===== src/rtl/rc_command_decoder.sv =====
// UART 8N1 command receiver for the RC car: decodes drive characters
// into a one-hot direction code, with a link-loss watchdog.
module rc_command_decoder #(
    parameter int CLK_HZ      = 125_000_000,
    parameter int BAUD        = 9600,
    parameter int TIMEOUT_CYC = 62_500_000
) (
    input  logic       clk_125mhz,
    input  logic       reset_n,
    input  logic       uart_rx,
    output logic [6:0] direction,
    output logic       cmd_valid,
    output logic       frame_err,
    output logic       timeout
);

    localparam int BIT_CYC = CLK_HZ / BAUD;
    localparam int TW      = $clog2(BIT_CYC + 1);

    localparam logic [TW-1:0] HALF_LD = TW'(BIT_CYC / 2 - 1);
    localparam logic [TW-1:0] FULL_LD = TW'(BIT_CYC - 1);
    localparam logic [26:0]   WD_MAX  = 27'(TIMEOUT_CYC);

    localparam logic [6:0] C_FWD  = 7'b0000001;
    localparam logic [6:0] C_IDLE = 7'b0000010;
    localparam logic [6:0] C_BWD  = 7'b0000100;
    localparam logic [6:0] C_LEFT = 7'b0001000;
    localparam logic [6:0] C_RGT  = 7'b0010000;
    localparam logic [6:0] C_ACC  = 7'b0100000;
    localparam logic [6:0] C_DEC  = 7'b1000000;

    typedef enum logic [2:0] {
        S_WAIT_IDLE,
        S_IDLE,
        S_START,
        S_DATA,
        S_STOP
    } state_t;

    state_t        state;
    state_t        state_nx;
    logic [1:0]    sync;
    logic          rx_s;
    logic          rx_q;
    logic          fall;
    logic          busy;
    logic          samp;
    logic [TW-1:0] tmr;
    logic [2:0]    bit_cnt;
    logic [7:0]    shreg;
    logic [6:0]    code;
    logic          known;
    logic          take;
    logic          bad_stop;
    logic [26:0]   wd_cnt;

    assign rx_s = sync[1];
    assign fall = rx_q & ~rx_s;

    // Two-flop synchronizer plus a delayed copy for edge detection
    always_ff @(posedge clk_125mhz or negedge reset_n) begin
        if (!reset_n) begin
            sync <= 2'b11;
            rx_q <= 1'b1;
        end else begin
            sync <= {sync[0], uart_rx};
            rx_q <= rx_s;
        end
    end

    // Receiver state register
    always_ff @(posedge clk_125mhz or negedge reset_n) begin
        if (!reset_n) state <= S_WAIT_IDLE;
        else          state <= state_nx;
    end

    // Receiver next-state logic
    always_comb begin
        state_nx = state;
        unique case (state)
            S_WAIT_IDLE: if (rx_s) state_nx = S_IDLE;
            S_IDLE:      if (fall) state_nx = S_START;
            S_START:     if (samp) state_nx = rx_s ? S_IDLE : S_DATA;
            S_DATA:      if (samp && bit_cnt == 3'd7) state_nx = S_STOP;
            S_STOP:      if (samp) state_nx = rx_s ? S_IDLE : S_WAIT_IDLE;
            default:     state_nx = S_WAIT_IDLE;
        endcase
    end

    // Receiver strobes: sample point, accepted command, bad stop bit
    always_comb begin
        busy     = (state == S_START) || (state == S_DATA) ||
                   (state == S_STOP);
        samp     = busy && (tmr == '0);
        take     = (state == S_STOP) && samp && rx_s && known;
        bad_stop = (state == S_STOP) && samp && !rx_s;
    end

    // Character decode of the assembled byte
    always_comb begin
        code  = C_IDLE;
        known = 1'b1;
        case (shreg)
            8'h46, 8'h66: code = C_FWD;
            8'h42, 8'h62: code = C_BWD;
            8'h4C, 8'h6C: code = C_LEFT;
            8'h52, 8'h72: code = C_RGT;
            8'h53, 8'h73: code = C_IDLE;
            8'h2B:        code = C_ACC;
            8'h2D:        code = C_DEC;
            default:      known = 1'b0;
        endcase
    end

    // Bit timer reloads at every sample; data shifts in LSB first
    always_ff @(posedge clk_125mhz or negedge reset_n) begin
        if (!reset_n) begin
            tmr     <= '0;
            bit_cnt <= '0;
            shreg   <= '0;
        end else begin
            if (!busy)          tmr <= HALF_LD;
            else if (tmr == '0) tmr <= FULL_LD;
            else                tmr <= tmr - TW'(1);
            if (state == S_START) begin
                bit_cnt <= '0;
            end else if (state == S_DATA && samp) begin
                shreg   <= {rx_s, shreg[7:1]};
                bit_cnt <= bit_cnt + 3'd1;
            end
        end
    end

    // Output registers and saturating watchdog; a command beats expiry
    always_ff @(posedge clk_125mhz or negedge reset_n) begin
        if (!reset_n) begin
            direction <= C_IDLE;
            cmd_valid <= 1'b0;
            frame_err <= 1'b0;
            timeout   <= 1'b0;
            wd_cnt    <= '0;
        end else begin
            cmd_valid <= take;
            frame_err <= bad_stop;
            if (take) begin
                direction <= code;
                wd_cnt    <= '0;
                timeout   <= 1'b0;
            end else if (wd_cnt != WD_MAX) begin
                wd_cnt <= wd_cnt + 27'd1;
                if (wd_cnt + 27'd1 == WD_MAX) begin
                    timeout   <= 1'b1;
                    direction <= C_IDLE;
                end
            end
        end
    end

endmodule


===== config.mk =====
export PLATFORM = asap7
export DESIGN_NAME = rc_command_decoder
export DESIGN_NICKNAME = d
export VERILOG_FILES = /design/src/rtl/rc_command_decoder.sv
export SDC_FILE = /design/constraint.sdc
export NUM_CORES = 1
export LEC_CHECK = 0
export BUFFER_PORTS_ARGS = -buffer_cell BUFx2_ASAP7_75t_R
export CORE_UTILIZATION = 30
export CORNER = TC
export DETAILED_ROUTE_END_ITERATION = 12
export HOLD_SLACK_MARGIN = 2.0
export PLACE_DENSITY = 0.51
export SYNTH_ARGS = -nofsm -noshare
export SYNTH_HDL_FRONTEND = slang
export SYNTH_SLANG_ARGS = --single-unit

===== constraint.sdc =====
# times in ps, capacitances in fF
create_clock -name clk_125mhz -period 580 [get_ports clk_125mhz]
set_input_delay 58 -clock clk_125mhz [delete_from_list [all_inputs] [get_ports clk_125mhz]]
set_output_delay 58 -clock clk_125mhz [all_outputs]
set_load 10 [all_outputs]

**Word level (Yosys, flattened, before mapping)**

Cells that the tools add are included.

- Register bits: 68
- Input port bits: 3

- Bitwise logic cells: 3
- Reduce and logical (&&, ||, !) cells: 23
- Muxes and demuxes: 22
- $add $sub $neg: 3
- Equal/unequal tests: 24

Operators by type and width:

| kind | number |
|---|---|
| equality test 8 x 7 -> 1 bit, second input constant | 10 |
| 2-to-1 mux 27 bit | 2 |
| case mux 7 bit (6 select lines) | 1 |
| 2-to-1 mux 14 bit | 2 |
| adder 27 x 1 -> 27 bit, second input constant | 1 |
| equality test 27 x 26 -> 1 bit, second input constant | 1 |
| != test 27 x 26 -> 1 bit, second input constant | 1 |
| 2-to-1 mux 3 bit | 7 |
| 2-to-1 mux 7 bit | 3 |
| equality test 8 x 6 -> 1 bit, second input constant | 2 |
| case mux 3 bit (5 select lines) | 1 |
| zero test 14 bit | 1 |
| subtractor 14 x 1 -> 14 bit, second input constant | 1 |
| OR reduction 12 bit | 1 |
| != test 2 bit, second input constant | 5 |
| OR reduction 2 bit | 4 |
| logical AND 1 bit | 7 |
| equality test 3 x 2 -> 1 bit, second input constant | 2 |
| equality test 3 bit, second input constant | 2 |
| nonzero test 2 bit | 3 |
| 2-to-1 mux 1 bit | 5 |
| AND reduction 5 bit | 1 |
| AND reduction 2 bit | 2 |
| adder 3 x 1 -> 3 bit, second input constant | 1 |
| other kinds (7) | 9 |

**Depth between registers and ports, before layout**

Gate-level depths: netlist (run 1).

- Word-level depth: 9
- Mapped depth: 9
- Mapped depth without buffers: 7

**Least setup slack after synthesis (run 1)**

Ideal clock, no wire load.

- Path kind: register to register
- Start: register wd_cnt[2]
- End: register direction[3]
- Cell stages (with the launch flop): 9
- Data required time: 571.5 ps
- Path buffers: 1
- Setup slack: 181.9 ps
- Library setup time: 8.5 ps
- Data arrival time: 389.6 ps
- Period minus slack after synthesis: 398.1 ps
- Cells stage by stage: DFFASRHQNx1 OR5x1 OR4x1 BUFx6f OR4x1 XNOR2x1 OR5x1 OA31x2 AO22x2

- Word-level cells in the longest chain between the ends: 4
- Elaborated cells between the ends (all ways): 6

RTL lines:

| item | RTL line | text |
|---|---|---|
| start, declared | 55 | `logic [26:0] wd_cnt;` |
| start signal, assigned | 150 | `wd_cnt <= wd_cnt + 27'd1;` |
| adder 27 x 1 -> 27 bit | 151 | `if (wd_cnt + 27'd1 == WD_MAX) begin` |
| equality test 27 x 26 -> 1 bit | 151 |  |
| nonzero test 2 bit (no source line) | -- |  |
| AND reduction 2 bit (no source line) (*) | -- |  |
| end signal, assigned | 146 | `direction <= code;` |
| end, declared | 11 | `output logic [6:0] direction,` |

Mark *: on every way between the ends. The rest lies on a longest branch, timed or not.
A chain may end at the register's enable or synchronous reset.

**Worst setup path after layout (run 1)**

- Start: register wd_cnt[0]
- End: register direction[1]

The elaborated chain is that of the path after synthesis.

==> results.yml, run 1 <==
worst_setup_path:
  r2r_start: "wd_cnt[0]"
  cp-end-kind: "register"
  worstSetupPathType: "register to register"
  rr_worst_depth: 7
  reg2reg_slack_ps: 134
  crit_fanout: 10
  timing.rr.end: "direction[1]"
  startpoint_type: "register"
  critPathArrivalTime_ps: 493
  required_ps: 627
layout:
  area_delta_synth_final_pct: 13.7
  fill_cells: 872
  drive_above_1_share_pct: 27.6
  design_area_um2: 64.8
  multi_input_area_um2: 28.6
  diodes: 0
  seqCellArea_um2: 25.8
  fin_nets: 466
pwr:
  leakagePower_nw: 48.4
  vdd_ir_drop_max_uv: 1820
  p_per_area_nw_per_um2: 3970
clock_network:
  clock_path_buffers: 2
  cts_setup_buffers: 0
  clk_pin_slew_worst_paths_ps: 23
  h-tree-depth: 3
  clock_latency_ps: 65
  cts.sinks: 68
  numCtsBuffers: 9
  cts_resized: 0
  cts_tree: "built"
  clockRootBuffer: "BUFx4"
placed_design:
  port-buffer-count: 12
  place_area_um2: 62.7
  gp_congestion: 0.530
  place_hpwl_um: 778
floorplan:
  dieHeight_um: 15.8
  die_w_um: 15.8
  core_um2: 185
  start_util_pct: 30.8
  die_area_um2: 249
  rows: 50
  ios: 13
yosys:
  yosys.area.top_type: "DFFASRHQNx1"
  yosysSeqAreaShare_pct: 45.2
  synth_top_area_share_pct: 45.2
  avgSynthCellArea_um2: 0.149
  synth_seq_cells: 68
  synthTopCellsByArea: "DFFASRHQNx1, XNOR2x2, OR4x1, NAND2x1, AND2x2"
  yosysWarnings: 1
  synthesis.area_um2: 57.0
  synth_cell_type_count: 29
  synth_cells: 383
min_path:
  hold_path_class: "input pin to asynchronous set/reset pin"
routing:
  via_count: 3763
  routedWlPerCell_um: 1.89
  drtPass1Iterations: 3
  drt_wl_total_mm: 1.08
  drt-vias-per-instance: 6.63
  ant_nets: 0
  post-route-drc-count: 0
  drt_iter0_markers: 128
grt:
  grt_pass1_vias: 3498
  overflow: 0
  grt_pass1_wl_mm: 1.75
  grt_max_degree: 52
  track_usage_pct: 5.54
timing:
  worst_hold_slack_ps: 17.3
  slew_headroom_pct: 45.4
  setup_viol: 0
  report.final.hold_viol_count: 0
  clock_skew_ps: 5.45
  rsz0062_at_grt: "false"
  worst_slew_pin_slew_ps: 175
  fmax_mhz: 2240
  fin_setup_tns_ps: 0
  fin_crit_sh_pct: 76.9
  drv_slew: 0
  fin_crit_ps: 446
status:
  outcome: "finished, final reports clean"
job:
  maxCapViolCount: 0
flip-flops by register name (all words and copies together), names as in the netlist:
| register | cells |
|---|---|
| bit_cnt | 3 |
| cmd_valid | 1 |
| direction | 7 |
| frame_err | 1 |
| rx_q | 1 |
| shreg | 8 |
| state | 3 |
| sync | 2 |
| timeout | 1 |
| tmr | 14 |
| wd_cnt | 27 |
worst max-delay path by stage:
stage                    from            to  slack [ps]  cells after the start
floorplan           wd_cnt[2]  direction[3]         182                      8
global placement    wd_cnt[0]       timeout         146                      7
detailed placement  wd_cnt[0]  direction[1]         141                      7
CTS                 wd_cnt[0]  direction[1]         135                      7
global route        wd_cnt[0]  direction[1]         122                      7
finish              wd_cnt[0]  direction[1]         134                      7
worst max-delay path, cell delays in order (launching register included):
cell	delay (ps)
DFFASRHQNx1	88
OR5x1	65
OR4x1	75
OR4x1	63
XOR2x2	42
AND5x1	50
AO21x1	23
OA21x2	21
metal layers:
layer | global-route usage, % | vias to the layer above | wire length (µm) | share of wire (%)
M7 | 0 | - | 0 | 0
M6 | 0 | 0 | 0 | 0
M5 | 2.03 | 0 | 28 | 2.6
M4 | 1.29 | 24 | 55 | 5.1
M3 | 10.9 | 141 | 537 | 50
M2 | 12.9 | 2161 | 456 | 42
M1 | - | 1437 | - | -
stage by stage:
stage	total power [W]	utilization, %	std cells	setup WS [ps]
detailed placement	0.000155	33.9	549	141
floorplan	0.000145	-	450	182
global route	0.000268	35.0	568	122
global placement	0.000154	33.9	549	146
CTS	0.000259	34.9	567	135
finish	0.000257	35.0	568	134
synth_stat cells, drive strengths merged:
master	n
OR3	17
NOR3	5
OA211	4
AND3	22
OA21	20
AND4	8
OR2	13
BUF	15
DFFASRHQN	68
AND2	26
OAI21	4
AND5	6
NOR2	16
NAND2	28
AOI21	5
AO22	2
INV	31
OA31	5
AO21	18
XOR2	10
TIEHI	1
AOI22	1
OR4	25
XNOR2	17
AO221	1
OR5	12
NAND3	3
final cells by class:
cell class	count	share of cell area [%]
flip-flops and latches	68	39.8
clock buffers	12	2.32
clock inverters	4	0.540
tie cells	68	4.59
well taps	100	4.50
multi-input cells	268	44.1
inverters	31	2.09
repair buffers	17	2.05
power by group:
group          switching [W]  internal, W  leakage [nW]
sequential        0.00000776    0.0000944          10.5
clock              0.0000535    0.0000513          2.34
combinational      0.0000304    0.0000200          35.6
total              0.0000917     0.000166          48.4
cells in the final DEF (no fill, tap or decap), types with 3 or more instances in the layout:
cell type / instances
AOI21x1: 5
AND3x1: 22
OA21x2: 20
DFFASRHQNx1: 68
OA211x2: 4
AO21x1: 18
INVx1: 31
BUFx4: 9
TIEHIx1: 68
NOR3x1: 5
BUFx2: 15
AND4x1: 8
XOR2x2: 10
OA31x2: 5
AND5x1: 6
OR4x1: 25
OR5x1: 12
XNOR2x2: 16
OR3x1: 17
NAND3x1: 3
OR2x2: 13
NAND2x1: 28
OAI21x1: 4
AND2x2: 26
NOR2x1: 16
cell families after synthesis:
| logic type | synth area share, % |
|---|---|
| flip-flops | 45.2 |
| other | 0.0767 |
| AND/OR/NAND/NOR | 30.6 |
| buffers and inverters | 4.55 |
| AO/OA/AOI/OAI | 11.9 |
| XOR/XNOR | 7.62 |
timing repair:
action                                  in CTS  in global routing
hold endpoints to repair                    16                  1
endpoints found under the setup margin       0                  0
hold buffers                                 2                  1
Note: power is estimated with default switching activity, not from simulation.
==> inputs of run 2 (changes only) <==
==> constraint.sdc (replaced) <==
# times in ps, capacitances in fF
create_clock -name clk_125mhz -period 460 [get_ports clk_125mhz]
set_input_delay 46 -clock clk_125mhz [delete_from_list [all_inputs] [get_ports clk_125mhz]]
set_output_delay 46 -clock clk_125mhz [all_outputs]
set_load 10 [all_outputs]
==> results.yml, run 2 (same netlist as run 1, synthesis figures left out) <==
status:
  outcome: "finished, final reports clean"
routing:
  drt_wl_total_mm: 1.09
  routedWlPerCell_um: 1.91
  post-route-drc-count: 0
  via_count: 3845
  ant_nets: 0
  drtPass1Iterations: 2
  drt_iter0_markers: 69
  drt-vias-per-instance: 6.73
timing:
  setup_viol: 0
  rsz0062_at_grt: "false"
  drv_slew: 0
  fin_crit_ps: 419
  report.final.hold_viol_count: 0
  fin_crit_sh_pct: 91.1
  worst_slew_pin_slew_ps: 186
  slew_headroom_pct: 41.8
  fmax_mhz: 2390
  worst_hold_slack_ps: 2.87
  fin_setup_tns_ps: 0
  clock_skew_ps: 5.65
placed_design:
  gp_congestion: 0.535
  port-buffer-count: 12
  place_hpwl_um: 799
layout:
  reg.largest.list: "wd_cnt: 27 flops, tmr: 14 flops, shreg: 8 flops"
  largest_reg_flops: 27
  fill_cells: 900
  diodes: 0
  fin_nets: 469
  area_delta_synth_final_pct: 13.8
  final_cell_mix: "DFFASRHQNx1, TIEHIx1, INVx1, NAND2x1, AND2x2"
  largest-register: "wd_cnt"
  drive_above_1_share_pct: 28.0
worst_setup_path:
  critPathArrivalTime_ps: 478
  cp-end-kind: "register"
  reg2reg_slack_ps: 41
  worstSetupPathType: "register to register"
  required_ps: 519
  crit_fanout: 8
  startpoint_type: "register"
floorplan:
  start_util_pct: 30.8
  die_w_um: 15.8
  core_um2: 185
  rows: 50
  ios: 13
  dieHeight_um: 15.8
  die_area_um2: 249
clock_network:
  clockRootBuffer: "BUFx4"
  cts_tree: "built"
  clock_path_buffers: 2
  clock_latency_ps: 66
  h-tree-depth: 3
  numCtsBuffers: 9
  clk_pin_slew_worst_paths_ps: 25
  cts.sinks: 68
min_path:
  hold_path_class: "input pin to asynchronous set/reset pin"
grt:
  overflow: 0
  track_usage_pct: 5.58
  grt_pass1_wl_mm: 1.75
  grt_max_degree: 39
  grt_pass1_vias: 3515
pwr:
  vdd_ir_drop_max_uv: 1500
  power_switching_w: 0.000118
  p_int_w: 0.000187
  combPwrFrac_pct: 20.1
  pwr-share-clk_pct: 37.7
  p_per_area_nw_per_um2: 4700
  leakagePower_nw: 48.4
  switching_share_pct: 38.7
  pwr-share-seq_pct: 42.2
job:
  maxCapViolCount: 0
-- run 2: changes by cell type in the layout (fill, tap and decap cells not counted), sizes merged --
cell,before,now
CKINVDC,0,1
INV,35,37
-- run 2: final timing paths --
check | endpoint | cells past startpoint | start
worst max-delay path | direction[3] | 8 | wd_cnt[1]
worst min-delay path | direction[0] | 1 | reset_n
worst max register to register | direction[3] | 8 | wd_cnt[1]
worst min register to register | sync[1] | 1 | sync[0]
max in group asynchronous | cmd_valid | 2 | reset_n
min in group clk_125mhz | sync[0] | 3 | uart_rx
-- run 2: area by class of cell --
cell class / instances / area, µm² / share of cell area, %
clock inverters: 7 / 0.816 / 1.26
clock buffers: 9 / 0.919 / 1.42
well taps: 100 / 2.92 / 4.49
multi-input cells: 268 / 28.6 / 44.0
inverters: 31 / 1.36 / 2.09
repair buffers: 20 / 1.55 / 2.38
tie cells: 68 / 2.97 / 4.58
flip-flops and latches: 68 / 25.8 / 39.7
-- run 2: layer usage --
| metal | vias up | routed length, µm | track usage [%] | part of all wire [%] |
|---|---|---|---|---|
| M1 | 1443 | - | - | - |
| M2 | 2249 | 457 | 13.0 | 42 |
| M3 | 130 | 542 | 10.8 | 50 |
| M4 | 23 | 63 | 1.73 | 5.8 |
| M5 | 0 | 25 | 1.88 | 2.3 |
| M6 | 0 | 0 | 0 | 0 |
| M7 | - | 0 | 0 | 0 |
-- run 2: timing repair --
| item | 4_1_cts | 5_1_grt |
|---|---|---|
| setup endpoints to repair | 0 | 0 |
| hold buffers | 2 | 0 |
| setup buffers | 0 | 0 |
| resized for setup | 0 | 0 |
| hold endpoints to repair | 1 | 0 |
-- run 2: metrics by stage --
stage          utilization, %  instance area [µm²]  total power [W]  setup slack (ps)  cells
6_report                 35.0                 64.9         0.000305              41.1    571
5_1_grt                  35.0                 64.9         0.000320              34.0    571
2_1_floorplan               -                 59.9         0.000183              61.9    450
3_3_place_gp             34.0                 63.0         0.000194              50.7    553
4_1_cts                  35.0                 64.9         0.000308              41.9    571
3_5_place_dp             34.0                 63.0         0.000194              46.4    553
-- run 2: critical path: stages, from the launching register on --
cell and delay, ps:
DFFASRHQNx1 82, OR5x1 66, OR4x1 51, BUFx3 32
OA21x2 29, OR4x1 42, OR5x1 53, OA31x2 29
AO22x2 26
-- run 2: power groups by stage --
stage / registers, W / clock network (W) / logic, W
global placement: 0.000132 / 0 / 0.0000614
global route: 0.000130 / 0.000124 / 0.0000660
floorplan: 0.000131 / 0 / 0.0000520
finish: 0.000129 / 0.000115 / 0.0000613
detailed placement: 0.000132 / 0 / 0.0000614
CTS: 0.000129 / 0.000118 / 0.0000617
==> inputs of run 3 (changes only) <==
--- a/config.mk
+++ b/config.mk
@@ -6,11 +6,11 @@
 export NUM_CORES = 1
 export LEC_CHECK = 0
 export BUFFER_PORTS_ARGS = -buffer_cell BUFx2_ASAP7_75t_R
+export CAP_MARGIN = 20
 export CORE_UTILIZATION = 30
 export CORNER = TC
 export DETAILED_ROUTE_END_ITERATION = 12
 export HOLD_SLACK_MARGIN = 2.0
-export PLACE_DENSITY = 0.51
 export SYNTH_ARGS = -nofsm -noshare
 export SYNTH_HDL_FRONTEND = slang
 export SYNTH_SLANG_ARGS = --single-unit
==> results.yml, run 3 (same netlist as run 1, synthesis figures left out) <==
clock_network:
  numCtsBuffers: 9
  clock_path_buffers: 2
  clk_pin_slew_worst_paths_ps: 21
  cts_tree: "built"
  h-tree-depth: 3
  cts_resized: 0
  clockRootBuffer: "BUFx4"
  cts_hold_buf: 3
  cts_setup_buffers: 0
  cts.sinks: 68
  clock_latency_ps: 63
placed_design:
  place_hpwl_um: 797
  place_area_um2: 63.3
  gp_congestion: 0.539
  port-buffer-count: 12
worst_setup_path:
  worstSetupPathType: "register to register"
  required_ps: 506
  path_cells: "OR5x1 > OR4x1 > OR4x1 > XOR2x2 > AND5x1 > AO21x1 > OA21x2"
  reg2reg_slack_ps: 42
  startpoint_type: "register"
  crit_top_cell: "OR4x1"
  cp-end-kind: "register"
  rr_worst_depth: 7
  cpPeakStageDelay_ps: 79
  crit_cells: 7
  crit_fanout: 5
  cp_num_buf_inv: 0
  critPathArrivalTime_ps: 464
  path_delay_family: "simple AND/OR/NAND/NOR gates"
  slowest_stage: "DFFASRHQNx1"
grt:
  grt_max_degree: 31
  grt_pass1_vias: 3641
  grt_pass1_wl_mm: 1.77
  overflow: 0
  track_usage_pct: 5.51
pwr:
  p_int_w: 0.000202
  switching_share_pct: 34.8
  leakagePower_nw: 49.6
  power.total_w: 0.000310
  p_per_area_nw_per_um2: 4760
  pwr-share-clk_pct: 38.3
  power_switching_w: 0.000108
  combPwrFrac_pct: 20.1
  vdd_ir_drop_max_uv: 1370
  pwr-share-seq_pct: 41.6
timing:
  fmax_mhz: 2390
  fin_setup_tns_ps: 0
  rsz0062_at_grt: "false"
  fin_crit_ps: 418
  drv_slew: 0
  report.final.hold_viol_count: 0
  worst_slew_pin_slew_ps: 126
  clock_skew_ps: 4.64
  setup_viol: 0
  slew_headroom_pct: 60.7
  fin_crit_sh_pct: 90.8
floorplan:
  dieHeight_um: 15.8
  die_area_um2: 249
  die_w_um: 15.8
  core_um2: 185
  ios: 13
  rows: 50
  start_util_pct: 30.8
routing:
  drtPass1Iterations: 4
  drt_iter0_markers: 148
  drt_wl_total_mm: 1.07
  via_count: 3900
  routedWlPerCell_um: 1.86
  ant_nets: 0
  post-route-drc-count: 0
  drt-vias-per-instance: 6.79
layout:
  design_area_um2: 65.2
  fill_cells: 872
  final_cell_mix: "DFFASRHQNx1, TIEHIx1, INVx1, NAND2x1, AND2x2"
  largest_reg_flops: 27
  fin_nets: 473
  reg.largest.list: "wd_cnt: 27 flops, tmr: 14 flops, shreg: 8 flops"
  diodes: 0
  largest-register: "wd_cnt"
  drive_above_1_share_pct: 28.5
  area_delta_synth_final_pct: 14.4
min_path:
  hold_path_class: "input pin to asynchronous set/reset pin"
job:
  maxCapViolCount: 0
status:
  outcome: "finished, final reports clean"
## run 3: worst reg2reg max path: stages (launching register included)
cell	delay (ps)
DFFASRHQNx1	79
OR5x1	67
OR4x1	58
OR4x1	58
XOR2x2	44
AND5x1	50
AO21x1	24
OA21x2	21
## run 3: metal layers
layer  vias up  wire length (µm)  global-route usage, %
M7           -                 0                      0
M6           0                 0                      0
M5           0                16                   1.24
M4          20                80                   1.96
M3         193               543                   10.9
M2        2237               427                   12.8
M1        1450                 -                      -
## run 3: through the flow
stage	util (%)	cells	hold slack, ps	worst slack, ps
finish	35.2	574	15.0	42.4
CTS	35.2	574	12.5	44.3
floorplan	-	450	19.3	61.9
global placement	34.2	556	46.8	52.4
global route	35.2	574	9.55	32.3
detailed placement	34.2	556	47.5	48.6
## run 3: cell type report
class                      count  area [µm²]  area share [%]
sequential                    68        25.8            39.6
inverter                      31        1.36            2.08
clock buffer                  12        1.40            2.15
tie                           68        2.97            4.56
multi-input combinational    268        28.6            43.8
clock inverter                 3       0.233           0.358
tap                          100        2.92            4.47
timing repair buffer          24        1.94            2.98
## run 3: final timing paths
kind | to | start
max | direction[1] | wd_cnt[2]
min | wd_cnt[20] | reset_n
max reg2reg | direction[1] | wd_cnt[2]
min reg2reg | sync[1] | sync[0]
max in group asynchronous | wd_cnt[6] | reset_n
min in group clk_125mhz | sync[0] | uart_rx
## run 3: power groups by stage
stage	clock (W)	combinational (W)	sequential (W)
floorplan	0	0.0000520	0.000131
detailed placement	0	0.0000615	0.000133
global route	0.000128	0.0000660	0.000130
global placement	0	0.0000612	0.000132
CTS	0.000122	0.0000621	0.000129
finish	0.000119	0.0000624	0.000129
